[src/rtl/branch_resolver_pkg.sv]
// Types shared between the fetch-side predictor and the execute-side branch resolver.
package branch_resolver_pkg;
    localparam int PC_WIDTH        = 32;
    localparam int PHT_INDEX_WIDTH = 4;

    typedef logic [PC_WIDTH-1:0] Pc;
    typedef logic [1:0]          PhtCounter;

    localparam PhtCounter PHT_COUNTER_MAX = 2'd3;
    localparam PhtCounter PHT_COUNTER_MIN = 2'd0;

    typedef struct packed {
        logic                       isBranchTakenPredicted;
        logic                       isNextPcPredicted;
        Pc                          predictedNextPC;
        logic [PHT_INDEX_WIDTH-1:0] globalBranchHistory;
    } BranchPredict;

    typedef struct packed {
        Pc            pc;
        logic         taken;
        Pc            target;
        BranchPredict predict;
    } BranchResolveInfo;
endpackage

[src/rtl/branch_resolver_pht_counter_update.sv]
// Saturating 2-bit counter next-value logic for the pattern history table.
module pht_counter_update
    import branch_resolver_pkg::*;
(
    input  PhtCounter current_value,
    input  logic      taken,
    output PhtCounter next_value
);
    always_comb begin
        next_value = current_value;
        if (taken) begin
            if (current_value != PHT_COUNTER_MAX) next_value = current_value + 2'd1;
        end else if (current_value != PHT_COUNTER_MIN) begin
            next_value = current_value - 2'd1;
        end
    end
endmodule

[src/rtl/branch_resolver.sv]
// Resolves branches against their fetch prediction: redirects on a miss, trains the PHT
// (read-modify-write with forwarding), writes the BTB and restores the global history.
module branch_resolver #(
    parameter int PHT_INDEX_WIDTH = 4,
    parameter int CNT_WIDTH       = 32
) (
    input  logic                             clk,
    input  logic                             rst,
    input  logic                             resolveValid,
    input  logic                             resolveIsBranch,
    input  branch_resolver_pkg::Pc           resolvePc,
    input  logic                             resolveTaken,
    input  branch_resolver_pkg::Pc           resolveTarget,
    input  branch_resolver_pkg::BranchPredict resolvePredict,
    output logic [PHT_INDEX_WIDTH-1:0]       phtReadIndex,
    input  logic [1:0]                       phtReadData,
    output logic                             phtWe,
    output logic [PHT_INDEX_WIDTH-1:0]       phtWriteIndex,
    output logic [1:0]                       phtWriteData,
    output logic                             btbWe,
    output branch_resolver_pkg::Pc           btbWritePc,
    output branch_resolver_pkg::Pc           btbWriteTarget,
    output logic                             redirectValid,
    output branch_resolver_pkg::Pc           redirectPc,
    output logic                             ghrRestoreValid,
    output logic [PHT_INDEX_WIDTH-1:0]       ghrRestore,
    output logic [CNT_WIDTH-1:0]             branchCount,
    output logic [CNT_WIDTH-1:0]             mispredictCount
);
    import branch_resolver_pkg::*;

    localparam int IW = PHT_INDEX_WIDTH;

    BranchResolveInfo resolve_info;
    logic             capture;
    logic [IW-1:0]    index_in;
    logic             direction_miss;
    logic             target_miss;
    logic             need_redirect;

    assign resolve_info = '{pc: resolvePc, taken: resolveTaken, target: resolveTarget,
                            predict: resolvePredict};

    // A resolve seen while a redirect is out is on the wrong path and is ignored entirely.
    assign capture  = resolveValid && resolveIsBranch && !redirectValid;
    assign index_in = resolve_info.pc[IW+1:2] ^ resolve_info.predict.globalBranchHistory[IW-1:0];
    assign phtReadIndex = index_in;

    assign direction_miss = resolve_info.predict.isBranchTakenPredicted != resolve_info.taken;
    assign target_miss    = resolve_info.taken && resolve_info.predict.isBranchTakenPredicted &&
                            (!resolve_info.predict.isNextPcPredicted ||
                             resolve_info.predict.predictedNextPC != resolve_info.target);
    assign need_redirect  = direction_miss || target_miss;

    logic          s1_valid;
    logic          s1_taken;
    logic [IW-1:0] s1_index;
    logic          fwd_valid;
    logic [IW-1:0] fwd_index;
    PhtCounter     fwd_data;
    PhtCounter     counter_in;
    PhtCounter     counter_next;

    always_ff @(posedge clk or posedge rst) begin
        if (rst) begin
            s1_valid        <= 1'b0;
            s1_taken        <= 1'b0;
            s1_index        <= '0;
            redirectValid   <= 1'b0;
            redirectPc      <= '0;
            ghrRestoreValid <= 1'b0;
            ghrRestore      <= '0;
            btbWe           <= 1'b0;
            btbWritePc      <= '0;
            btbWriteTarget  <= '0;
            branchCount     <= '0;
            mispredictCount <= '0;
            fwd_valid       <= 1'b0;
            fwd_index       <= '0;
            fwd_data        <= '0;
        end else begin
            s1_valid        <= capture;
            redirectValid   <= capture && need_redirect;
            ghrRestoreValid <= capture && need_redirect;
            btbWe           <= capture && resolve_info.taken;
            if (capture) begin
                s1_taken    <= resolve_info.taken;
                s1_index    <= index_in;
                branchCount <= branchCount + CNT_WIDTH'(1);
            end
            if (capture && direction_miss)
                mispredictCount <= mispredictCount + CNT_WIDTH'(1);
            if (capture && need_redirect) begin
                redirectPc <= resolve_info.taken ? resolve_info.target
                                                 : resolve_info.pc + PC_WIDTH'(4);
                ghrRestore <= {resolve_info.predict.globalBranchHistory[IW-2:0], resolve_info.taken};
            end
            if (capture && resolve_info.taken) begin
                btbWritePc     <= resolve_info.pc;
                btbWriteTarget <= resolve_info.target;
            end
            // The RAM read for S1 was issued before last cycle's write landed, so remember that write.
            fwd_valid <= phtWe;
            fwd_index <= phtWriteIndex;
            fwd_data  <= phtWriteData;
        end
    end

    assign counter_in = (fwd_valid && fwd_index == s1_index) ? fwd_data : phtReadData;

    pht_counter_update u_counter_update (
        .current_value (counter_in),
        .taken         (s1_taken),
        .next_value    (counter_next)
    );

    assign phtWe         = s1_valid;
    assign phtWriteIndex = s1_valid ? s1_index : '0;
    assign phtWriteData  = s1_valid ? counter_next : '0;
endmodule
[config.mk]
export PLATFORM = asap7
export DESIGN_NAME = branch_resolver
export DESIGN_NICKNAME = d
export VERILOG_FILES = /design/src/rtl/branch_resolver_pkg.sv /design/src/rtl/branch_resolver_pht_counter_update.sv /design/src/rtl/branch_resolver.sv
export SDC_FILE = /design/constraint.sdc
export NUM_CORES = 1
export LEC_CHECK = 0
export BUFFER_PORTS_ARGS = -buffer_cell BUFx2_ASAP7_75t_R
export CAP_MARGIN = 20
export CORE_ASPECT_RATIO = 1.25
export CORE_UTILIZATION = 30
export CORNER = WC
export CTS_BUF_LIST = BUFx8_ASAP7_75t_R
export CTS_CLUSTER_SIZE = 8
export DETAILED_ROUTE_END_ITERATION = 6
export PLACE_DENSITY_LB_ADDON = 0.2
export RECOVER_POWER = 100
export SLEW_MARGIN = 20
export SYNTH_ARGS = -nofsm -noshare
export SYNTH_HDL_FRONTEND = slang
export SYNTH_SLANG_ARGS = --single-unit
[constraint.sdc]
# times in ps, capacitances in fF
create_clock -name clk -period 1020 [get_ports clk]
set_input_delay 102 -clock clk [delete_from_list [all_inputs] [get_ports clk]]
set_output_delay 102 -clock clk [all_outputs]
set_load 0.5 [all_outputs]
* Yosys cells after proc, flatten, opt, wreduce, memory -nomap -nowiden
Index checks and enable logic that the tools add are counted.
Widths: inputs -> output; s select.
** Word-level totals
- Bits in registers :: 179
- Word-level logic and storage cells :: 44
** Cells by class
- Add/subtract/negate cells :: 5
- Eq/ne operators :: 4
- Muxes and demuxes :: 7
- Bitwise logic cells :: 1
- Reduce and logical (&&, ||, !) cells :: 13
** Operators by type and width (number)
- $add 32x1->32 const B :: 2
- $add 32x3->32 const B :: 1
- $mux 32 :: 1
- $ne 32x32->1 :: 1
- $mux 2 :: 5
- $logic_and 1x1->1 :: 8
- $eq 4x4->1 :: 1
- $mux 4 :: 1
- $xor 4x4->4 :: 1
- $add 2x1->2 const B :: 1
- $logic_not 1->1 :: 2
- $logic_or 1x1->1 :: 2
- $ne 2x2->1 const B :: 1
- $reduce_bool 2->1 :: 1
- $sub 2x1->2 const B :: 1
- $ne 1x1->1 :: 1

* Depth between registers and ports, before layout
Gate-level depths: netlist (run 1).
- Depth after elaboration :: 7
- Gate-level depth with buffers :: 8
- Gate-level depth less buffers :: 7

* Hierarchy
From an unflattened synthesis (run 1), not the netlist that was laid out.
** Unflattened totals
- Cell total of the unflattened synthesis :: 963
- Area, all modules :: 140.128 um^2
** By module, submodules not included
- branch_resolver :: instances 1, cells an instance 960, area an instance 139.822 um^2
- pht_counter_update :: instances 1, cells an instance 3, area an instance 0.306 um^2

* Least setup slack after synthesis (run 1)
Ideal clock, no wire load.
- Path type :: input to register
- Start point :: input port resolvePredict[8] (netlist name)
- End point :: register redirectPc[0]
- Setup time :: 34.3 ps
- Arrival :: 524.9 ps
- Required time :: 985.7 ps
- Setup slack :: 460.8 ps
- Cell stages on the path :: 8
- Path buffers :: 2
- Cells stage by stage :: XOR2x2 -> OR4x1 -> OR5x1 -> OR5x1 -> BUFx2 -> NAND2x1 -> BUFx2 -> OA21x2
** Between the ends
- Word-level cells in the longest chain between the ends :: 5
** RTL lines
- from (decl) :: line branch_resolver.sv:14 : input branch_resolver_pkg::BranchPredict resolvePredict,
- $ne 32x32->1 :: line branch_resolver.sv:52 : resolve_info.predict.predictedNextPC != resolve_info.target);
- $logic_or 1x1->1 :: line branch_resolver.sv:51 : (!resolve_info.predict.isNextPcPredicted ||
- $logic_and 1x1->1 :: line branch_resolver.sv:50 : assign target_miss = resolve_info.taken && resolve_info.predict.isBranchTakenPredicted &&
- $logic_or 1x1->1 :: line branch_resolver.sv:53 : assign need_redirect = direction_miss || target_miss;
- $logic_and 1x1->1 :: line branch_resolver.sv:93 : if (capture && need_redirect) begin
- to (signal assigned) :: line branch_resolver.sv:94 : redirectPc <= resolve_info.taken ? resolve_info.target
- to (decl) :: line branch_resolver.sv:24 : output branch_resolver_pkg::Pc redirectPc,
Every way passes these cells.
A chain may end at the register's enable or synchronous reset.

==> impl_metrics.json, run 1 <==
{
  "run_status": "finished, violations left",
  "violated_checks": "slew limit",
  "grt_pass1_vias": 9834,
  "regToRegSetupSlack_ps": 247,
  "synthSimpleGateAreaFrac_pct": 12.6,
  "core-area_um2": 463,
  "netlist_area_um2": 140,
  "worst_voltage_drop_across_the_vdd_grid_v": 0.000890,
  "ioPinCount": 287,
  "length_in_cells_of_the_worst_reg_to_reg_path": 7,
  "antenna-diode-count": 0,
  "final-hold-violation-count": 0,
  "cp-end-kind": "flop",
  "r2r_end": "redirectPc[27]$_DFFE_PP0P_",
  "gr-usage-all-layers_pct": 8.74,
  "num_vias": 10500,
  "worstSetupStartpointType": "flop",
  "fin_crit_ps": 773,
  "totalWireLength_um": 4020,
  "clk_root_buffer_cell": "BUFx8_ASAP7_75t_R",
  "cts_max_path_buffers": 2,
  "critical_path.reg2reg.startpoint": "ghrRestoreValid$_DFF_PP0_",
  "chipWidth_um": 21.3,
  "pwr_density_cell_nw_per_um2": 2430,
  "static-leakage-power_uw": 1.69,
  "multi_input_area_um2": 61.0,
  "critPathArrivalTime_ps": 843,
  "ctsHoldBuffers": 0,
  "core.rowCount": 89,
  "grt_max_degree": 69,
  "start_util_pct": 30.3,
  "dpl.hpwl_um": 3160,
  "design.die.area_um2": 558,
  "cts_htree_levels": 4,
  "maxSlewHeadroom_pct": -115,
  "rsz0062_at_grt": "no",
  "tightest_slew_ps": 687,
  "synth_comb_area_leader": "compound AO/OA/AOI/OAI gates",
  "die_height_um": 26.2,
  "worstHoldEndpoint": "btbWritePc[1]$_DFFE_PP0P_",
  "fmaxAchievable_mhz": 1290,
  "final_replace_weighted_congestion": 0.559,
  "synth_seq_cells": 179,
  "fin_util_pct": 38.0,
  "layout-area-overhead-vs-synth_pct": 25.5,
  "clock_sink_count": 179,
  "clkSlewWorstSetupHoldPaths_ps": 27,
  "m3_length_um": 1920,
  "nets": 1519,
  "routed_wire_length_per_instance_um": 2.51,
  "setup_viol": 0,
  "area_taken_by_flip_flops_and_latches_um2": 67.9,
  "io_buffer_count": 286,
  "m2_length_um": 1480,
  "synth.distinct_cells": 27,
  "kind_of_critical_path": "flop to flop",
  "post_synth_main_area_contributors": "DFFASRHQNx1_ASAP7_75t_R (48%), OA21x2_ASAP7_75t_R (8.2%), XNOR2x2_ASAP7_75t_R (7.8%), AO21x1_ASAP7_75t_R (6.4%), INVx1_ASAP7_75t_R (5.6%)",
  "detail_route.iter0.violations": 192,
  "critical_path.max_fanout": 36,
  "synthesis.yosys.warnings": 1,
  "clock_latency_at_the_later_pin_of_the_worst_skew_pair_ps": 96,
  "min_delay_path_depth": 2,
  "skew_ps": 6.62,
  "worst_hold_startpoint": "resolvePc[1]",
  "tritoncts_buffers": 17,
  "synth-xor-area-share_pct": 13.5,
  "setup-tns-final_ps": 0,
  "antenna_left": 0,
  "remaining_drc_errors": 0,
  "period_share_pct": 75.8,
  "grt_overflow_total": 0,
  "cts_tree": "built",
  "worst_path_required_ps": 1090,
  "post-cts-setup-buffers": 0,
  "cts-resized-gates": 0,
  "drv_slew": 201,
  "synth_top_cell_area_share_pct": 48.4,
  "detail_route_m4_wl_um": 441,
  "synth_top_area_cell": "DFFASRHQNx1_ASAP7_75t_R",
  "detail_route.vias_per_cell": 6.57,
  "first_pass_iters": 4,
  "postSynthCellCount": 961,
  "grt_pass1_wl_um": 5890,
  "cap_violations": 0,
  "syn_area_per_cell_um2": 0.146,
  "synth_compound_area_share_pct": 17.2,
  "fraction_of_layout_instances_using_a_drive_strength_above_1_pct": 42.1,
  "ys_seq_area_share_pct": 48.4,
  "fill_cells": 2395,
  "yosys.area_share.adder_pct": 0.187,
  "timing.hold.worst.class": "primary input to flop"
}
-- critical path, cell delays in order, from the launching register on --
cell and delay (ps):
DFFASRHQNx1_ASAP7_75t_R 99, NAND3x1_ASAP7_75t_R 55, INVx1_ASAP7_75t_R 205, OA21x2_ASAP7_75t_R 178, NAND2x1_ASAP7_75t_R 37, BUFx2_ASAP7_75t_R 78, INVx1_ASAP7_75t_R 40, AO21x1_ASAP7_75t_R 34
-- layer usage --
layer  vias up  part of all wire, %  GRT usage (%)
M1        3818                    -              -
M2        5923                   37           18.4
M3         635                   48           17.4
M4         146                   11           4.16
M5           2                  4.5           2.93
M6           0                    0              0
M7           -                    0              0
-- sequential cells by signal, summed over array words and instances (netlist names), 2 cells and up --
register,count
mispredictCount,32
btbWriteTarget,32
redirectPc,32
branchCount,32
btbWritePc,32
fwd_index,4
fwd_data,2
ghrRestore,4
s1_index,4
-- power breakdown --
group          switching, uW  total, uW  internal, uW
clock                   61.2        115          53.7
combinational           58.2        132          72.4
sequential              13.7        181           167
total                    133        428           294
-- how the worst max path moves through the flow --
stage | end | slack [ps] | from
floorplan | branchCount[0]$_DFFE_PP0P_ | 57 | rst
global placement | ghrRestore[0]$_DFFE_PP0P_ | 337 | resolveIsBranch
detailed placement | ghrRestore[0]$_DFFE_PP0P_ | 333 | resolveIsBranch
CTS | ghrRestore[0]$_DFFE_PP0P_ | 350 | ghrRestoreValid$_DFF_PP0_
global route | redirectPc[27]$_DFFE_PP0P_ | 208 | ghrRestoreValid$_DFF_PP0_
finish | redirectPc[27]$_DFFE_PP0P_ | 247 | ghrRestoreValid$_DFF_PP0_
-- through the flow --
step / total power [uW] / std cells / hold WS [ps] / area (um2) / worst slack (ps)
CTS: 433 / 1601 / 35.1 / 176 / 350
floorplan: 268 / 1139 / 80.9 / 148 / 56.7
finish: 428 / 1601 / 40.6 / 176 / 247
global route: 446 / 1601 / 33.4 / 176 / 208
detailed placement: 318 / 1569 / 84.9 / 172 / 333
global placement: 317 / 1569 / 84.4 / 172 / 337
-- synthesized netlist by cell type --
library cell             number
AND5x1_ASAP7_75t_R            4
AND4x1_ASAP7_75t_R           15
MAJx2_ASAP7_75t_R             2
AND2x2_ASAP7_75t_R           14
OAI22x1_ASAP7_75t_R           2
OR5x1_ASAP7_75t_R            16
INVx1_ASAP7_75t_R           180
OA21x2_ASAP7_75t_R          112
NAND2x1_ASAP7_75t_R          21
OAI21x1_ASAP7_75t_R          14
NAND3x1_ASAP7_75t_R           1
AO221x1_ASAP7_75t_R           2
BUFx2_ASAP7_75t_R            44
OR4x1_ASAP7_75t_R            15
TIEHIx1_ASAP7_75t_R           1
OR2x2_ASAP7_75t_R            25
AND3x1_ASAP7_75t_R           26
OR3x1_ASAP7_75t_R            32
XNOR2x1_ASAP7_75t_R           2
DFFASRHQNx1_ASAP7_75t_R     179
XNOR2x2_ASAP7_75t_R          68
AOI21x1_ASAP7_75t_R          11
BUFx3_ASAP7_75t_R             2
NOR2x1_ASAP7_75t_R           21
AO32x1_ASAP7_75t_R            1
AO21x1_ASAP7_75t_R          103
XOR2x2_ASAP7_75t_R           48
-- kinds of logic (layout without fill, tap and decap cells) --
logic type | Yosys count | count (layout)
AOI/OAI and AO/OA | 245 | 245
buffers and inverters | 226 | 510
and+or+nand+nor | 190 | 190
adders and majority gates | 2 | 2
DFF | 179 | 179
xor gates and xnor gates | 118 | 118
other | 1 | 179
-- area by class of cell --
cell class	instances	area share, %
Clock buffer	19	1.89
Clock inverter	13	0.588
Inverter	180	4.48
Multi-Input combinational cell	555	34.7
Sequential cell	179	38.6
Tap cell	178	2.95
Tie cell	179	4.45
Timing Repair Buffer	298	12.4
-- cell usage in the layout, fill, tap and decap left out, drive strengths merged --
| master | n |
|---|---|
| OR3 | 32 |
| AND5 | 4 |
| AO32 | 1 |
| OAI22 | 2 |
| DFFASRHQN | 179 |
| AO221 | 2 |
| XNOR2 | 70 |
| OR4 | 15 |
| OA21 | 112 |
| OR5 | 16 |
| NAND2 | 21 |
| MAJ | 2 |
| AND4 | 15 |
| TIEHI | 179 |
| INV | 193 |
| AO21 | 103 |
| AND2 | 14 |
| NAND3 | 1 |
| AOI21 | 11 |
| XOR2 | 48 |
| OR2 | 25 |
| BUF | 317 |
| AND3 | 26 |
| OAI21 | 14 |
| NOR2 | 21 |
Note: power is estimated with default switching activity, not from simulation.
==> inputs of run 2 (changes only) <==
--- a/config.mk
+++ b/config.mk
@@ -5,6 +5,7 @@
 export SDC_FILE = /design/constraint.sdc
 export NUM_CORES = 1
 export LEC_CHECK = 0
+export ABC_AREA = 1
 export BUFFER_PORTS_ARGS = -buffer_cell BUFx2_ASAP7_75t_R
 export CAP_MARGIN = 20
 export CORE_ASPECT_RATIO = 1.25
==> constraint.sdc (replaced) <==
# times in ps, capacitances in fF
create_clock -name clk -period 670 [get_ports clk]
set_input_delay 67 -clock clk [delete_from_list [all_inputs] [get_ports clk]]
set_output_delay 67 -clock clk [all_outputs]
set_load 0.5 [all_outputs]
==> run 2 against run 1 <==
  * The run still ends with slew limit unresolved
  * Synthesized cell count rose by 18%
  * Utilization fell by 0.70 points
  * Cell count grew 12%
  * Critical path depth shrank 2
  * Largest cell class is now multi-input combinational cells
  * Sequential power increased by 47%
  * Global-route usage is 0.53 points lower
  * Sequential cell count stayed put
  * Largest power group unchanged
  * Sequential share of layout area shrank 3.5 points
==> impl_metrics.json, run 2 <==
{
  "run_status": "finished, violations left",
  "worst_path_required_ps": 736,
  "synthesis.yosys.warnings": 1,
  "layout-area-overhead-vs-synth_pct": 22.8,
  "core.rowCount": 94,
  "crit_path_end": "btbWritePc[27]$_DFFE_PP0P_",
  "grt_pass1_vias": 10600,
  "rsz0062_at_grt": "no",
  "post-route-worst-setup-slack_ps": 75.3,
  "pwr_density_cell_nw_per_um2": 3350,
  "comb_power_share_pct": 32.3,
  "grt_max_degree": 76,
  "clk_root_buffer_cell": "BUFx8_ASAP7_75t_R",
  "die_height_um": 27.6,
  "cts_max_path_buffers": 2,
  "drv_slew": 159,
  "tritoncts_buffers": 17,
  "crit_start": "ghrRestoreValid$_DFF_PP0_",
  "worst_voltage_drop_across_the_vdd_grid_v": 0.00129,
  "io_buffer_count": 286,
  "r2r_end": "btbWritePc[27]$_DFFE_PP0P_",
  "first_pass_iters": 4,
  "synth.distinct_cells": 33,
  "synthMostInstantiatedCell": "INVx1_ASAP7_75t_R",
  "nets": 1699,
  "timing.hold.worst.class": "primary input to flop",
  "most_used_cells_in_the_layout_excluding_fill_and_tap_cells": "BUFx2_ASAP7_75t_R (300), INVx1_ASAP7_75t_R (198), DFFASRHQNx1_ASAP7_75t_R (179), TIEHIx1_ASAP7_75t_R (179), NAND2x1_ASAP7_75t_R (111)",
  "num_vias": 11400,
  "setup-tns-final_ps": 0,
  "antenna_left": 0,
  "static-leakage-power_uw": 1.83,
  "synth_top_area_cell": "DFFASRHQNx1_ASAP7_75t_R",
  "cts_htree_levels": 4,
  "cts_tree": "built",
  "routed_wire_length_per_instance_um": 2.36,
  "grt_overflow_total": 0,
  "maxSlewHeadroom_pct": -28.4,
  "critical_path.max_fanout": 61,
  "power.share.sequential_pct": 41.0,
  "critical_path.reg2reg.startpoint": "ghrRestoreValid$_DFF_PP0_",
  "cp-end-kind": "flop",
  "tightest_slew_ps": 411,
  "setup_viol": 0,
  "fraction_of_layout_instances_using_a_drive_strength_above_1_pct": 31.3,
  "core-area_um2": 519,
  "fin_crit_ps": 595,
  "dpl.hpwl_um": 3350,
  "antenna-diode-count": 0,
  "regToRegSetupSlack_ps": 75,
  "fill_cells": 2677,
  "final-hold-violation-count": 0,
  "ctsHoldBuffers": 2,
  "clkSlewWorstSetupHoldPaths_ps": 28,
  "gr-usage-all-layers_pct": 8.21,
  "violated_checks": "slew limit",
  "cap_violations": 0,
  "critPathArrivalTime_ps": 661,
  "detail_route.iter0.violations": 128,
  "period_share_pct": 88.8,
  "ioPinCount": 287,
  "synth_common_cells": "INVx1_ASAP7_75t_R (187), DFFASRHQNx1_ASAP7_75t_R (179), NAND2x1_ASAP7_75t_R (111)",
  "synth_ff_type": "DFFASRHQNx1_ASAP7_75t_R",
  "power.net_switching_uw": 217,
  "ys_seq_area_share_pct": 43.0,
  "syn_area_per_cell_um2": 0.140,
  "cts-resized-gates": 0,
  "worstSetupStartpointType": "flop",
  "postSynthCellCount": 1130,
  "post-place-ws_ps": 127,
  "clock_sink_count": 179,
  "skew_ps": 7.40,
  "clock_latency_at_the_later_pin_of_the_worst_skew_pair_ps": 96,
  "detail_route.vias_per_cell": 6.38,
  "remaining_drc_errors": 0,
  "fmaxAchievable_mhz": 1680,
  "share_clk_of_total_power_pct": 26.7,
  "final_replace_weighted_congestion": 0.559,
  "grt_pass1_wl_um": 6220,
  "post_synth_arst_share_pct": 100,
  "kind_of_critical_path": "flop to flop",
  "totalWireLength_um": 4220,
  "cell_internal_pwr_uw": 429,
  "design.die.area_um2": 622,
  "synth_top_cell_area_share_pct": 43.0,
  "start_util_pct": 30.4,
  "post_synth_main_area_contributors": "DFFASRHQNx1_ASAP7_75t_R (43%), XOR2x2_ASAP7_75t_R (9.4%), NAND2x1_ASAP7_75t_R (6.2%), AND3x1_ASAP7_75t_R (5.9%), INVx1_ASAP7_75t_R (5.2%)",
  "most_common_cell_after_layout_fill_and_taps_aside": "BUFx2_ASAP7_75t_R",
  "netlist_area_um2": 158,
  "netSwitchingFraction_pct": 33.5,
  "chipWidth_um": 22.5,
  "length_in_cells_of_the_worst_reg_to_reg_path": 5,
  "synth_seq_cells": 179,
  "post-cts-setup-buffers": 0
}
==> run 2: changes by cell type after synthesis, moves of 17 or more <==
cell / delta
OAI21x1_ASAP7_75t_R: +36
OR3x1_ASAP7_75t_R: -24
XOR2x2_ASAP7_75t_R: +44
NAND2x1_ASAP7_75t_R: +90
XNOR2x2_ASAP7_75t_R: -55
NAND3x1_ASAP7_75t_R: +20
AND3x1_ASAP7_75t_R: +80
OR2x2_ASAP7_75t_R: -17
NOR2x1_ASAP7_75t_R: +66
AND2x2_ASAP7_75t_R: +27
OA21x2_ASAP7_75t_R: -106
==> run 2: cell type report <==
| cell class | instances | area, um2 | area share (%) |
|---|---|---|---|
| tie cells | 179 | 7.83 | 4.04 |
| repair buffers | 302 | 22.1 | 11.4 |
| flip-flops and latches | 179 | 67.9 | 35.1 |
| well taps | 188 | 5.48 | 2.83 |
| multi-input cells | 712 | 77.2 | 39.9 |
| clock buffers | 20 | 3.50 | 1.81 |
| clock inverters | 11 | 0.758 | 0.392 |
| inverters | 199 | 8.84 | 4.56 |
==> run 2: power groups by stage <==
stage               sequential (uW)  combinational, uW  clock, uW
floorplan                       270                136          0
global placement                271                212          0
detailed placement              271                213          0
CTS                             267                214        178
global route                    268                224        185
finish                          266                209        173
==> run 2: cell families after synthesis <==
kind of cell,after synthesis,synth area share [%]
AOI/OAI and AO/OA,171,10.9
DFF,179,43.0
other,1,0.0277
and+or+nand+nor,420,25.6
xor gates and xnor gates,121,12.5
buffers and inverters,238,7.90
==> run 2: per-stage QoR <==
stage	cells	total power (uW)	utilization, %	hold slack (ps)	instance area (um2)
floorplan	1308	405	-	75.8	165
global placement	1756	483	36.5	82.3	190
detailed placement	1756	484	36.5	83.1	190
CTS	1789	659	37.4	0.861	194
global route	1790	678	37.3	1.08	194
finish	1790	648	37.3	8.40	194
==> run 2: how the worst min path moves through the flow <==
| stage | startpoint | endpoint | slack, ps | cells past startpoint |
|---|---|---|---|---|
| 6_report | resolvePc[1] | redirectPc[1]$_DFFE_PP0P_ | 8 | 3 |
| 5_1_grt | resolvePc[1] | redirectPc[1]$_DFFE_PP0P_ | 1 | 3 |
| 4_1_cts | resolvePredict[1] | ghrRestore[2]$_DFFE_PP0P_ | 0.9 | 3 |
| 3_5_place_dp | redirectPc[8]$_DFFE_PP0P_ | redirectPc[8]$_DFFE_PP0P_ | 83 | 1 |
| 3_3_place_gp | redirectPc[13]$_DFFE_PP0P_ | redirectPc[13]$_DFFE_PP0P_ | 82 | 1 |
| 2_1_floorplan | resolvePredict[0] | ghrRestore[1]$_DFFE_PP0P_ | 76 | 2 |
==> run 2: layer usage <==
metal	routed length [um]	GRT usage, %
M7	0	0
M6	0	0
M5	212	3.02
M4	472	4.07
M3	1930	15.5
M2	1610	18.0
==> run 2: critical path, stage by stage, from the launching register on <==
cell                     delay (ps)
DFFASRHQNx1_ASAP7_75t_R          82
INVx1_ASAP7_75t_R                30
NOR2x1_ASAP7_75t_R               84
BUFx2_ASAP7_75t_R               201
AND3x1_ASAP7_75t_R               97
AO21x1_ASAP7_75t_R               29
==> inputs of run 3 (changes only) <==
--- a/config.mk
+++ b/config.mk
@@ -9,7 +9,7 @@
 export BUFFER_PORTS_ARGS = -buffer_cell BUFx2_ASAP7_75t_R
 export CAP_MARGIN = 20
 export CORE_ASPECT_RATIO = 1.25
-export CORE_UTILIZATION = 30
+export CORE_UTILIZATION = 40
 export CORNER = WC
 export CTS_BUF_LIST = BUFx8_ASAP7_75t_R
 export CTS_CLUSTER_SIZE = 8
==> run 3 against run 2 <==
  * The flow still finishes with violations (slew limit)
  * Design area fell by 0.48%
  * Register-to-register slack improved by 9 ps
  * Routed wire length fell by 7.8%
  * Combinational power barely moved
  * Largest cell class unchanged
==> impl_metrics.json, run 3 (synthesis results as in run 2) <==
{
  "clock_latency_at_the_later_pin_of_the_worst_skew_pair_ps": 96,
  "static-leakage-power_uw": 1.83,
  "ioPinCount": 287,
  "worstPathCellList": "INVx1 -> NOR2x1 -> INVx1 -> NOR2x1 -> AND3x1 -> AND3x1 -> XOR2x2",
  "violated_checks": "slew limit",
  "fin_worst_hold_slack_ps": 7.72,
  "most_common_cell_after_layout_fill_and_taps_aside": "BUFx2_ASAP7_75t_R",
  "tritoncts_buffers": 17,
  "final-hold-violation-count": 0,
  "timing.hold.worst.class": "primary input to flop",
  "worst_hold_startpoint": "resolvePredict[2]",
  "skew_ps": 7.35,
  "pwr_density_cell_nw_per_um2": 3360,
  "place_area_um2": 189,
  "drv_slew": 96,
  "setup_viol": 0,
  "cap_violations": 0,
  "fraction_of_layout_instances_using_a_drive_strength_above_1_pct": 31.4,
  "antenna-diode-count": 0,
  "finish.cell_count_without_fillers": 1763,
  "most_used_cells_in_the_layout_excluding_fill_and_tap_cells": "BUFx2_ASAP7_75t_R (301), INVx1_ASAP7_75t_R (197), DFFASRHQNx1_ASAP7_75t_R (179), TIEHIx1_ASAP7_75t_R (179), NAND2x1_ASAP7_75t_R (111)",
  "setup-tns-final_ps": 0,
  "totalWireLength_um": 3890,
  "run_status": "finished, violations left",
  "critical_path.max_fanout": 15,
  "worst_voltage_drop_across_the_vdd_grid_v": 0.00120,
  "cts_tree": "built",
  "cp-end-kind": "flop",
  "period_share_pct": 87.4,
  "grt_overflow_total": 0,
  "dpl.hpwl_um": 3090,
  "num_vias": 11300,
  "final_replace_weighted_congestion": 0.570,
  "clkSlewWorstSetupHoldPaths_ps": 27,
  "fill_cells": 2156,
  "gr-usage-all-layers_pct": 9.91,
  "first_pass_iters": 4,
  "grt_max_degree": 88,
  "start_util_pct": 40.7,
  "io_buffer_count": 286,
  "critPathTopFamily": "simple AND/OR/NAND/NOR gates",
  "remaining_drc_errors": 0,
  "crit_path_max_incr_delay_ps": 104,
  "core-area_um2": 387,
  "cts-resized-gates": 0,
  "crit_start": "ghrRestoreValid$_DFF_PP0_",
  "worstSetupStartpointType": "flop",
  "layout-area-overhead-vs-synth_pct": 22.2,
  "cts_max_path_buffers": 2,
  "maxSlewHeadroom_pct": -4.57,
  "postLayoutCellArea_um2": 193,
  "die_height_um": 24.2,
  "chipWidth_um": 19.8,
  "worst_path_required_ps": 735,
  "placedCellCount": 1729,
  "fmaxAchievable_mhz": 1710,
  "design.die.area_um2": 478,
  "routed_wire_length_per_instance_um": 2.21,
  "rsz0062_at_grt": "no",
  "critical_path.reg2reg.startpoint": "ghrRestoreValid$_DFF_PP0_",
  "clk_root_buffer_cell": "BUFx8_ASAP7_75t_R",
  "detail_route.vias_per_cell": 6.42,
  "cts_htree_levels": 4,
  "worst_path_bufs_invs": 2,
  "antenna_left": 0,
  "core.rowCount": 81,
  "fin_crit_ps": 586,
  "grt_pass1_vias": 10600,
  "kind_of_critical_path": "flop to flop",
  "clock_sink_count": 179,
  "tightest_slew_ps": 335,
  "slowest_stage": "INVx1_ASAP7_75t_R",
  "critPathArrivalTime_ps": 650,
  "grt_pass1_wl_um": 5870,
  "nets": 1698,
  "detail_route.iter0.violations": 183
}
==> run 3: routing by layer <==
metal  vias to the layer above  wire length [um]  GRT usage [%]  share of wire [%]
M7                           -                 0              0                  0
M6                           0                 0              0                  0
M5                           2               182           3.16                4.7
M4                         158               447           3.78                 11
M3                         710              1820           19.3                 47
M2                        6223              1440           22.7                 37
M1                        4223                 -              -                  -
==> run 3: path summary, 6_finish.rpt <==
path	to	slack, ps	cells past startpoint
worst max register to register	branchCount[27]$_DFFE_PP0P_	84	7
max in group asynchronous	btbWritePc[13]$_DFFE_PP0P_	215	5
worst min-delay path	ghrRestore[3]$_DFFE_PP0P_	8	3
min in group asynchronous	ghrRestore[1]$_DFFE_PP0P_	28	3
worst max-delay path	branchCount[27]$_DFFE_PP0P_	84	7
worst min register to register	ghrRestore[0]$_DFFE_PP0P_	81	1
==> run 3: per-stage QoR <==
stage	utilization [%]	worst slack, ps	total power (uW)
global placement	48.8	156	481
detailed placement	48.8	155	482
CTS	49.9	105	655
finish	49.7	84.3	647
floorplan	-	186	405
global route	49.7	54.6	675
==> run 3: worst register-to-register path, stage delays in order (launching register included) <==
cell	delay [ps]
DFFASRHQNx1_ASAP7_75t_R	82
INVx1_ASAP7_75t_R	30
NOR2x1_ASAP7_75t_R	98
INVx1_ASAP7_75t_R	112
NOR2x1_ASAP7_75t_R	80
AND3x1_ASAP7_75t_R	73
AND3x1_ASAP7_75t_R	48
XOR2x2_ASAP7_75t_R	34
==> run 3: area by class of cell <==
type	count	area [um2]	area share, %
well taps	162	4.72	2.45
clock buffers	19	3.32	1.73
flip-flops and latches	179	67.9	35.2
inverters	199	8.76	4.55
tie cells	179	7.83	4.06
repair buffers	301	21.9	11.4
multi-input cells	712	77.2	40.1
clock inverters	12	1.01	0.522
==> run 3: what timing repair did <==
item	CTS	global route
setup buffers	0	0
hold buffers	0	1
endpoints found under the hold margin	0	9
==> run 3: report_power, final <==
group | switching [uW] | internal [uW] | total (uW)
Sequential | 20.0 | 246 | 266
Clock | 91.9 | 81.7 | 174
Combinational | 106 | 100 | 208
